`src/rtl/alarm_annunciator.sv`:
```
`default_nettype none
// ============================================================================
// Module      : alarm_annunciator
// Description : Alarm annunciator. Drives a cadenced buzzer tone and a lamp
//               while the alarm FSM raises alert_req, debounces the
//               acknowledge and snooze buttons, and returns a one-cycle
//               ack_pulse when the user acknowledges.
// Revision    : 1.0 - initial release
// ============================================================================
module alarm_annunciator #(
    parameter int TONE_DIV   = 2,
    parameter int BEEP_ON    = 8,
    parameter int BEEP_OFF   = 8,
    parameter int MAX_BEEPS  = 15,
    parameter int SNOOZE_LEN = 32,
    parameter int DEBOUNCE   = 4
) (
    input  logic       clk,
    input  logic       rst_n,
    input  logic       alert_req,
    input  logic       ack_n,
    input  logic       snooze_n,
    output logic       buzzer,
    output logic       led,
    output logic       ack_pulse,
    output logic       escalated,
    output logic [1:0] state,
    output logic [7:0] beep_count
);

    typedef enum logic [1:0] {
        IDLE     = 2'd0,
        SOUNDING = 2'd1,
        SNOOZE   = 2'd2,
        ACKED    = 2'd3
    } state_t;

    localparam int DB_W   = $clog2(DEBOUNCE + 1);
    localparam int PH_MAX = (BEEP_ON > BEEP_OFF) ? BEEP_ON : BEEP_OFF;
    localparam int PH_W   = $clog2(PH_MAX + 1);
    localparam int TD_W   = $clog2(TONE_DIV + 1);
    // At least 4 bits so bit 3 can drive the snooze blink.
    localparam int SN_W   = (SNOOZE_LEN > 16) ? $clog2(SNOOZE_LEN) : 4;

    // ------------------------------------------------------------------
    // Button conditioning. Index 0 = acknowledge, index 1 = snooze.
    // ------------------------------------------------------------------
    logic [1:0] raw_btn;
    logic [1:0] press;
    logic [1:0] flush;

    assign raw_btn = {snooze_n, ack_n};

    // Marks when the synchronizers have shifted out their reset preset, so
    // a button held through reset is not mistaken for a fresh release.
    always_ff @(posedge clk) begin
        if (!rst_n) flush <= 2'b00;
        else        flush <= {flush[0], 1'b1};
    end

    generate
        for (genvar b = 0; b < 2; b++) begin : g_button
            logic            sync1;
            logic            sync2;
            logic            lock;
            logic            pulse;
            logic [DB_W-1:0] cnt;

            // Synchronize, then count stable-low samples; one pulse per press.
            // lock holds off counting until a real released sample is seen.
            always_ff @(posedge clk) begin
                if (!rst_n) begin
                    sync1 <= 1'b1;
                    sync2 <= 1'b1;
                    lock  <= 1'b1;
                    cnt   <= '0;
                    pulse <= 1'b0;
                end else begin
                    sync1 <= raw_btn[b];
                    sync2 <= sync1;
                    pulse <= 1'b0;
                    if (lock) begin
                        cnt <= '0;
                        if (flush[1] && sync2) lock <= 1'b0;
                    end else if (sync2) begin
                        cnt <= '0;
                    end else if (cnt != DB_W'(DEBOUNCE)) begin
                        cnt <= cnt + DB_W'(1);
                        if (cnt == DB_W'(DEBOUNCE - 1)) pulse <= 1'b1;
                    end
                end
            end

            assign press[b] = pulse;
        end
    endgenerate

    logic ack_press;
    logic snooze_press;
    assign ack_press    = press[0];
    assign snooze_press = press[1];

    // ------------------------------------------------------------------
    // Main FSM with cadence, tone and snooze counters.
    // ------------------------------------------------------------------
    state_t          st, st_d;
    logic            phase_on, phase_on_d;
    logic            tone, tone_d;
    logic            ack_fresh, ack_fresh_d;
    logic [PH_W-1:0] ph_cnt, ph_cnt_d;
    logic [TD_W-1:0] td_cnt, td_cnt_d;
    logic [SN_W-1:0] sn_cnt, sn_cnt_d;
    logic [7:0]      beeps, beeps_d;

    // State and counter registers.
    always_ff @(posedge clk) begin
        if (!rst_n) begin
            st        <= IDLE;
            phase_on  <= 1'b0;
            tone      <= 1'b0;
            ack_fresh <= 1'b0;
            ph_cnt    <= '0;
            td_cnt    <= '0;
            sn_cnt    <= '0;
            beeps     <= '0;
        end else begin
            st        <= st_d;
            phase_on  <= phase_on_d;
            tone      <= tone_d;
            ack_fresh <= ack_fresh_d;
            ph_cnt    <= ph_cnt_d;
            td_cnt    <= td_cnt_d;
            sn_cnt    <= sn_cnt_d;
            beeps     <= beeps_d;
        end
    end

    // Next-state, cadence and tone sequencing.
    always_comb begin
        st_d        = st;
        phase_on_d  = phase_on;
        tone_d      = tone;
        ack_fresh_d = 1'b0;
        ph_cnt_d    = ph_cnt;
        td_cnt_d    = td_cnt;
        sn_cnt_d    = sn_cnt;
        beeps_d     = beeps;

        case (st)
            IDLE: begin
                if (alert_req) begin
                    st_d       = SOUNDING;
                    phase_on_d = 1'b1;
                    ph_cnt_d   = '0;
                    td_cnt_d   = '0;
                    tone_d     = 1'b1;
                end
            end
            SOUNDING: begin
                if (!alert_req) begin
                    st_d    = IDLE;
                    beeps_d = '0;
                end else if (ack_press) begin
                    st_d        = ACKED;
                    beeps_d     = '0;
                    ack_fresh_d = 1'b1;
                end else if (snooze_press) begin
                    st_d     = SNOOZE;
                    sn_cnt_d = '0;
                end else if (phase_on) begin
                    if (td_cnt == TD_W'(TONE_DIV - 1)) begin
                        td_cnt_d = '0;
                        tone_d   = ~tone;
                    end else begin
                        td_cnt_d = td_cnt + TD_W'(1);
                    end
                    if (ph_cnt == PH_W'(BEEP_ON - 1)) begin
                        ph_cnt_d = '0;
                        if (beeps != 8'(MAX_BEEPS)) beeps_d = beeps + 8'd1;
                        // Once escalated the ON phase simply keeps running.
                        if (beeps_d != 8'(MAX_BEEPS)) phase_on_d = 1'b0;
                    end else begin
                        ph_cnt_d = ph_cnt + PH_W'(1);
                    end
                end else begin
                    if (ph_cnt == PH_W'(BEEP_OFF - 1)) begin
                        phase_on_d = 1'b1;
                        ph_cnt_d   = '0;
                        td_cnt_d   = '0;
                        tone_d     = 1'b1;
                    end else begin
                        ph_cnt_d = ph_cnt + PH_W'(1);
                    end
                end
            end
            SNOOZE: begin
                if (!alert_req) begin
                    st_d    = IDLE;
                    beeps_d = '0;
                end else if (ack_press) begin
                    st_d        = ACKED;
                    beeps_d     = '0;
                    ack_fresh_d = 1'b1;
                end else if (sn_cnt == SN_W'(SNOOZE_LEN - 1)) begin
                    st_d       = SOUNDING;
                    phase_on_d = 1'b1;
                    ph_cnt_d   = '0;
                    td_cnt_d   = '0;
                    tone_d     = 1'b1;
                end else begin
                    sn_cnt_d = sn_cnt + SN_W'(1);
                end
            end
            ACKED: begin
                if (!alert_req) begin
                    st_d    = IDLE;
                    beeps_d = '0;
                end
            end
            default: st_d = IDLE;
        endcase
    end

    assign buzzer     = (st == SOUNDING) && phase_on && tone;
    assign led        = (st == SOUNDING) || ((st == SNOOZE) && sn_cnt[3]);
    assign ack_pulse  = (st == ACKED) && ack_fresh;
    assign escalated  = (beeps == 8'(MAX_BEEPS));
    assign state      = st;
    assign beep_count = beeps;

endmodule
`default_nettype wire

```
`config.mk`:
```
export PLATFORM = ihp-sg13g2
export DESIGN_NAME = alarm_annunciator
export DESIGN_NICKNAME = d
export VERILOG_FILES = /design/src/rtl/alarm_annunciator.sv
export SDC_FILE = /design/constraint.sdc
export NUM_CORES = 1
export LEC_CHECK = 0
export BUFFER_PORTS_ARGS = -buffer_cell sg13g2_buf_4
export CORE_MARGIN = 22
export CORE_UTILIZATION = 53
export DETAILED_ROUTE_END_ITERATION = 6
export GPL_ROUTABILITY_DRIVEN = 0
export PLACE_DENSITY = 0.78
export SLEW_MARGIN = 25
export SYNTH_ARGS = -nofsm -noshare
export SYNTH_HDL_FRONTEND = slang
export SYNTH_SLANG_ARGS = --single-unit
export TNS_END_PERCENT = 1
```
`constraint.sdc`:
```
create_clock -name clk -period 1.1 [get_ports clk]
set_input_delay 0.165 -clock clk [delete_from_list [all_inputs] [get_ports clk]]
set_output_delay 0.165 -clock clk [all_outputs]
set_load 0.05 [all_outputs]
```
==> results of run 1 <==
-- metal layers --
metal   routed length [um]  track usage
Metal4                 180     0.000882
Metal5                   0            0
Metal2                3260        0.136
Metal3                2700       0.0866
-- layout by cell type (no fill, tap or decap), types with 3 or more instances in the layout --
cell type / n
a21o_1: 4
a21oi_1: 24
and2_1: 6
and3_1: 3
and4_1: 4
buf_1: 36
buf_2: 5
buf_4: 27
dfrbpq_1: 31
dfrbpq_2: 9
inv_1: 7
nand2_1: 13
nand2b_1: 8
nand3_1: 12
nand3b_1: 3
nand4_1: 7
nor2_1: 17
nor2b_1: 5
nor2b_2: 3
nor3_1: 15
o21ai_1: 20
tiehi: 40
xor2_1: 4
-- worst max-delay path: cells and delay by family (launching register included) --
family        cells  cell delay [ns]
simple gates      2             0.29
flops             1             0.21
buf+inv           2             0.20
-- area by class of cell --
class | count | area (um^2) | share of cell area
Sequential cell | 40 | 1980 | 0.422
Clock buffer | 16 | 181 | 0.0387
Inverter | 8 | 49.0 | 0.0105
Timing Repair Buffer | 54 | 564 | 0.120
Tie cell | 40 | 290 | 0.0620
Multi-Input combinational cell | 165 | 1620 | 0.346
-- final timing paths --
kind	startpoint	to	slack, ns	depth (start not counted)
worst max-delay path	state[0]	buzzer	0.006	4
worst max register to register	sn_cnt[3]	ph_cnt[2]	0.04	5
worst min register to register	flush[0]	flush[1]	0.26	1
worst min-delay path	ack_n	g_button[0].sync1	0.1	2
-- flip-flops by register name, indices dropped and copies added, names as in the netlist --
| signal | flops |
|---|---|
| beep_count | 8 |
| g_button.cnt | 6 |
| sn_cnt | 5 |
| ph_cnt | 4 |
| flush | 2 |
| g_button.lock | 2 |
| g_button.sync1 | 2 |
| g_button.sync2 | 2 |
| state | 2 |
| td_cnt | 2 |
| ack_fresh | 1 |
| ack_press | 1 |
| g_button.pulse | 1 |
| phase_on | 1 |
| tone | 1 |
-- stage by stage --
| step | power (W) | setup WS (ns) | area (um^2) |
|---|---|---|---|
| floorplan | 0.00209 | -0.0581 | 4000 |
| detailed placement | 0.00213 | 0.000765 | 4340 |
| global placement | 0.00213 | 0.0175 | 4340 |
| global route | 0.00290 | -0.0442 | 4680 |
| finish | 0.00282 | 0.00618 | 4680 |
| CTS | 0.00282 | -0.0173 | 4550 |
-- power by group --
part | switching (W) | internal [W] | total, W
clock network | 0.000321 | 0.000371 | 0.000692
registers | 0.0000115 | 0.00197 | 0.00199
logic | 0.0000876 | 0.0000519 | 0.000140
-- kinds of logic (layout without fill, tap and decap cells) --
family	count (synthesis)	count (layout)	synth area share
other	1	40	0.00196
buffers and inverters	18	78	0.0391
AOI/OAI and AO/OA	52	52	0.135
and+or+nand+nor	107	107	0.272
xor gates and xnor gates	6	6	0.0235
DFF	40	40	0.528
-- timing repair --
action / in CTS / in global routing
setup endpoints to repair: 5 / 19
hold buffers: 0 / 0
setup buffers: 2 / 12
cloned: 0 / 0
gates resized for setup: 3 / 14
pin swaps: 2 / 4
==> impl_metrics.toml, run 1 <==
[global_routing]
track_usage = 0.0543
grt_pass1_vias = 1770
grt_max_degree = 9
grt_pass1_wl_um = 10000
grt-ovfl-total = 0
antenna_found_initial = 0

[route]
first_pass_iters = 4
post-route-drc-count = 0
drt_iter0_markers = 106
avgViaCountPerCell = 5.55
drt_wl_total_um = 6140
vias = 1792
antenna_left = 0
routedWlPerCell_um = 19.0

[final_layout]
fillers = 323
final_core_util = 0.706
drive_gt1_frac = 0.173
nets = 323
syn_to_final_growth_pct = 26.3
diodes = 0
fin_cells = 323

[cts]
cts_made_buffers = 9
clkLatencyLatePin_ns = 0.22
clk_pin_slew_ns = 0.05
cts_tree = "done"
max-clock-path-buffers = 2
h-tree-depth = 3
cts.sinks = 40
cts_root_buffer = "buf_4"

[synthesis]
ys.flop_type = "dfrbpq_1"
synth_most_common_cell = "dfrbpq_1"
synth_commonest_cells = "40 x dfrbpq_1, 24 x a21oi_1, 20 x o21ai_1"
synthCells = 224
yosysWarnings = 1
syn_area_per_cell_um2 = 16.6
syn_area_mm2 = 0.00371
synth.area.top_cells = "dfrbpq_1 53%, a21oi_1 5.9%, o21ai_1 4.9%, nor3_1 3.7%, nor2_1 3.3%"
yosysTopAreaCell = "dfrbpq_1"
synth_seq_cells = 40
yosysUniqueCellTypes = 33
seq_area_frac_synth = 0.528
yosysTopAreaCellShare = 0.528

[timing]
setup_tns_ns = 0
setup_viol = 0
drv_fanout = 0
fin_crit_ns = 1.09
maxSlewViolCount = 0
hold_ws_ns = 0.0961
hold_violations = 0
rsz0062_at_grt = "yes"
finalCritPeriodShare = 0.994
finClkSkew_ns = 0.00594
worstMarginPinSlew_ns = 0.196
fmax_ghz = 0.914
slew_headroom = 0.922

[placement]
port_buffers = 18
hpwl_um = 4530
dpl.cell_count = 294

[worst_setup_path]
cp_cell_sequence = "nor2b_2 -> buf_2 -> and3_1 -> buf_8"
critPathKind = "reg -> out"
crit_arrival_ns = 0.93
cp_max_fo = 6
cp-start-kind = "flip-flop"
crit_path_max_incr_delay_ns = 0.21
end_kind = "output port"
slowest_stage = "dfrbpq_2"
required_ns = 0.94

[die]
num_tap_cells = 0
ioPinCount = 19
initial_core_util = 0.559
die_h_um = 128
row_count = 21
core_region_area_mm2 = 0.00663
die-area_mm2 = 0.0163
dieWidth_um = 128

[min_path]
hp-class = "in -> reg"

[power]
power_density_mw_per_mm2 = 602
p_leak_nw = 146
ir_worst_vdd_mv = 9.53

[run_status]
outcome = "finished, final reports clean"

[run]
max-cap-violations = 0
Note: power is estimated with default switching activity, not from simulation.
==> run 2: changes to the inputs <==
--- a/config.mk
+++ b/config.mk
@@ -10,7 +10,7 @@
 export CORE_UTILIZATION = 53
 export DETAILED_ROUTE_END_ITERATION = 6
 export GPL_ROUTABILITY_DRIVEN = 0
-export PLACE_DENSITY = 0.78
+export PLACE_DENSITY_LB_ADDON = 0.15
 export SLEW_MARGIN = 25
 export SYNTH_ARGS = -nofsm -noshare
 export SYNTH_HDL_FRONTEND = slang
==> impl_metrics.toml, run 2 (synthesis results as in run 1) <==
[run_status]
outcome = "complete, but fails checks"
violations = "negative setup slack"

[route]
vias = 1790
drt_wl_total_um = 6110
first_pass_iters = 4
antenna_left = 0
drt_iter0_markers = 104
metal3WireLength_um = 2690
post-route-drc-count = 0
routedWlPerCell_um = 18.6
dr_wl_metal4_um = 110
wl_metal2_um = 3290
avgViaCountPerCell = 5.44

[placement]
port_buffers = 18
place_ws_ns = -0.00571
hpwl_um = 4480
dpl.cell_count = 294
place_area_mm2 = 0.00434

[final_layout]
drive_gt1_frac = 0.170
final_common_cell = "buf_1"
diodes = 0
nets = 329
final_cell_mix = "43 x buf_1, 40 x tiehi, 32 x dfrbpq_1"
multiInputGateArea_mm2 = 0.00163
largest_register_ffs = 8
syn_to_final_growth_pct = 27.3
fillers = 321
regArea_mm2 = 0.00197
finalInstanceArea_mm2 = 0.00472
fin_cells = 329

[min_path]
min_to = "g_button[0].sync1"
min_from = "ack_n"
hold_path_depth = 2
hp-class = "in -> reg"

[global_routing]
grt_max_degree = 9
track_usage = 0.0545
grt_pass1_vias = 1791
grt_pass1_wl_um = 9950
antenna_found_initial = 0
grt-ovfl-total = 0

[die]
initial_core_util = 0.559
ioPinCount = 19
core_region_area_mm2 = 0.00663
die_h_um = 128
row_count = 21
num_tap_cells = 0
die-area_mm2 = 0.0163
dieWidth_um = 128

[power]
ir_worst_vdd_mv = 4.31
pwr-share-seq = 0.704
p_leak_nw = 142
internal_power_w = 0.00239
pwr-share-clk = 0.249
p_comb_frac = 0.047
power_density_mw_per_mm2 = 597
power.total_w = 0.00282
switching_share = 0.151
power_switching_w = 0.000425

[timing]
hold_ws_ns = 0.0990
hold_violations = 0
maxSlewViolCount = 0
layout_setup_ws_ns = -0.00232
fin_crit_ns = 1.10
fmax_ghz = 0.907
drv_fanout = 0
slew_headroom = 0.926
worstMarginPinSlew_ns = 0.185
rsz0062_at_grt = "yes"
setup_viol = 1
finClkSkew_ns = 0.00881
finalCritPeriodShare = 1.00

[worst_setup_path]
crit_path_max_incr_delay_ns = 0.22
end_kind = "flip-flop"
crit_family = "simple AND/OR/NAND/NOR gates"
cp-start-kind = "flip-flop"
cp_max_fo = 6
critPathMostFrequentCell = "nand3_1"
critPathKind = "reg -> reg"
slowest_stage = "dfrbpq_2"
reg2reg_from = "beep_count[0]"
r2r-end = "beep_count[7]"
cp_cell_sequence = "and4_2 -> buf_8 -> nand3_1 -> nor3_2 -> nand4_1 -> nand3_1"
crit_arrival_ns = 1.20
required_ns = 1.20
ff2ff_path_depth = 6
r2r_setup_slack_ns = -0.002
cp_num_buf_inv = 1

[cts]
cts_made_buffers = 9
clkLatencyLatePin_ns = 0.22
max-clock-path-buffers = 2
cts.sinks = 40
cts_root_buffer = "buf_4"
h-tree-depth = 3
cts_tree = "done"
clk_pin_slew_ns = 0.04

[run]
max-cap-violations = 0
==> run 2: how the worst max path moves through the flow <==
stage / cells past startpoint / slack (ns) / from / to
5_1_grt: 5 / -0.06 / ph_cnt[1] / beep_count[1]
6_report: 6 / -0.002 / beep_count[0] / beep_count[7]
3_5_place_dp: 6 / -0.006 / state[0] / beep_count[5]
2_1_floorplan: 7 / -0.06 / state[0] / beep_count[7]
3_3_place_gp: 6 / 0.02 / state[0] / beep_count[7]
4_1_cts: 4 / -0.006 / beep_count[6] / escalated
==> run 2: stage by stage <==
step | utilization | setup TNS [ns]
after global placement | 0.654 | 0
after floorplan | - | -0.252
after CTS | 0.691 | -0.00640
after global routing | 0.712 | -0.417
after detailed placement | 0.654 | -0.00571
final | 0.712 | -0.00232
==> run 2: worst reg2reg max path: cells and delay by family (launching register included) <==
family                 cells  stage delay (ns)
and+or+nand+nor            5             0.68
buffers and inverters      1             0.09
DFF                        1             0.22
==> run 2: layer usage <==
metal | vias up | GRT usage | share of wire
Metal3 | 21 | 0.0855 | 0.44
Metal4 | 4 | 0 | 0.018
Metal5 | - | 0 | 0.0025
Metal2 | 781 | 0.139 | 0.54
Metal1 | 984 | - | -
==> run 2: power groups by stage <==
stage	Sequential [W]	Combinational, W	Clock (W)
finish	0.00198	0.000132	0.000702
CTS	0.00198	0.000126	0.000727
global placement	0.00201	0.000122	0
global route	0.00198	0.000150	0.000779
floorplan	0.00201	0.0000860	0
detailed placement	0.00201	0.000122	0
==> run 2: what timing repair did <==
item	in CTS	in global routing
gates cloned	0	0
hold buffers	0	0
setup buffers	6	13
setup endpoints to repair	6	15
pin swaps	2	10
gates resized for setup	4	11
==> run 2: cell type report <==
| cell class | count | share of cell area |
|---|---|---|
| Clock buffer | 16 | 0.0384 |
| Inverter | 8 | 0.00961 |
| Multi-Input combinational cell | 165 | 0.346 |
| Sequential cell | 40 | 0.418 |
| Tie cell | 40 | 0.0615 |
| Timing Repair Buffer | 60 | 0.126 |
==> run 3: changes to the inputs <==
--- a/config.mk
+++ b/config.mk
@@ -10,7 +10,9 @@
 export CORE_UTILIZATION = 53
 export DETAILED_ROUTE_END_ITERATION = 6
 export GPL_ROUTABILITY_DRIVEN = 0
+export GPL_TIMING_DRIVEN = 0
 export PLACE_DENSITY_LB_ADDON = 0.15
+export RECOVER_POWER = 50
 export SLEW_MARGIN = 25
 export SYNTH_ARGS = -nofsm -noshare
 export SYNTH_HDL_FRONTEND = slang
==> impl_metrics.toml, run 3 (synthesis results as in run 1) <==
[route]
dr_wl_metal4_um = 213
post-route-drc-count = 0
wl_metal2_um = 3510
vias = 1775
routedWlPerCell_um = 20.4
drt_wl_total_um = 6490
metal3WireLength_um = 2760
drt_iter0_markers = 103
antenna_left = 0
avgViaCountPerCell = 5.58
first_pass_iters = 4

[final_layout]
fillers = 312
nets = 319
fin_cells = 318
multiInputGateArea_mm2 = 0.00165
final_cell_mix = "40 x tiehi, 28 x buf_1, 28 x dfrbpq_1"
diodes = 0
drive_gt1_frac = 0.211
largest_register_ffs = 8
final_core_util = 0.712
syn_to_final_growth_pct = 27.3
final_common_cell = "tiehi"
regArea_mm2 = 0.00198

[die]
die_h_um = 128
row_count = 21
dieWidth_um = 128
core_region_area_mm2 = 0.00663
num_tap_cells = 0
die-area_mm2 = 0.0163
initial_core_util = 0.559
ioPinCount = 19

[timing]
setup_viol = 5
worstMarginPinSlew_ns = 0.199
slew_headroom = 0.921
layout_setup_ws_ns = -0.0225
drv_fanout = 0
fmax_ghz = 0.891
rsz0062_at_grt = "yes"
fin_crit_ns = 1.12
setup_tns_ns = -0.0641
maxSlewViolCount = 0
hold_violations = 0
finClkSkew_ns = 0.00443
finalCritPeriodShare = 1.02

[cts]
clkLatencyLatePin_ns = 0.22
cts_tree = "done"
h-tree-depth = 3
cts_hold_buf = 0
cts.sinks = 40
clk_pin_slew_ns = 0.04
cts_made_buffers = 9
max-clock-path-buffers = 2
cts_root_buffer = "buf_4"

[worst_setup_path]
crit_arrival_ns = 0.96
ff2ff_path_depth = 7
critPathKind = "reg -> out"
r2r_setup_slack_ns = -0.02
required_ns = 0.94
reg2reg_from = "state[0]"
cp_max_fo = 4
r2r-end = "beep_count[7]"
cp-start-kind = "flip-flop"
worstSetupStartpoint = "state[0]"
end_kind = "output port"

[run_status]
outcome = "complete, but fails checks"
violations = "negative setup slack"

[min_path]
hp-class = "in -> reg"
min_to = "flush[0]"
min_from = "rst_n"
hold_path_depth = 1

[global_routing]
track_usage = 0.0553
grt_pass1_vias = 1702
antenna_found_initial = 0
grt_max_degree = 9
grt_pass1_wl_um = 9960
grt-ovfl-total = 0

[run]
max-cap-violations = 0

[placement]
dpl.cell_count = 290
hpwl_um = 4700
port_buffers = 18

[power]
p_leak_nw = 145
power_density_mw_per_mm2 = 600
ir_worst_vdd_mv = 5.81
-- run 3: layout make-up --
type | instances | area share
Sequential cell | 40 | 0.420
Clock buffer | 15 | 0.0369
Inverter | 8 | 0.00961
Tie cell | 40 | 0.0615
Multi-Input combinational cell | 165 | 0.349
Buffer | 6 | 0.0115
Timing Repair Buffer | 44 | 0.111
-- run 3: worst max-delay path by stage --
stage | to | slack, ns | depth (start not counted)
2_1_floorplan | beep_count[7] | -0.06 | 7
3_3_place_gp | beep_count[7] | -0.10 | 7
3_5_place_dp | beep_count[6] | -0.37 | 9
4_1_cts | beep_count[6] | -0.06 | 8
5_1_grt | buzzer | -0.09 | 5
6_report | buzzer | -0.02 | 5
-- run 3: power by group --
part | switching, W | internal, W | total, W
Sequential | 0.00000971 | 0.00197 | 0.00198
Clock | 0.000334 | 0.000361 | 0.000695
Combinational | 0.0000949 | 0.0000599 | 0.000155
Total | 0.000439 | 0.00239 | 0.00283
-- run 3: worst max-delay path, cell delays in order (launching register included) --
cell      delay, ns
dfrbpq_2       0.20
buf_8          0.07
nor2b_2        0.12
buf_2          0.10
and3_1         0.14
buf_8          0.10
-- run 3: per-stage QoR --
stage          hold slack (ns)  total power, W  instance area (um^2)  worst slack (ns)
3_5_place_dp             0.258         0.00214                  4330            -0.373
6_report                0.0349         0.00283                  4720           -0.0225
4_1_cts                 0.0259         0.00285                  4610           -0.0580
3_3_place_gp             0.250         0.00213                  4270            -0.101
5_1_grt                0.00959         0.00292                  4720           -0.0910
2_1_floorplan            0.197         0.00209                  4000           -0.0581
-- run 3: per-layer routing --
| metal | vias to the layer above | GRT usage | share of wire |
|---|---|---|---|
| Metal1 | 960 | - | - |
| Metal2 | 768 | 0.146 | 0.54 |
| Metal3 | 47 | 0.0835 | 0.43 |
| Metal4 | 0 | 0 | 0.033 |
| Metal5 | - | 0 | 0 |
-- run 3: what timing repair did --
action / CTS / global route
pin swaps: 8 / 11
setup buffers: 6 / 12
resized for setup: 24 / 9
endpoints found under the setup margin: 24 / 22
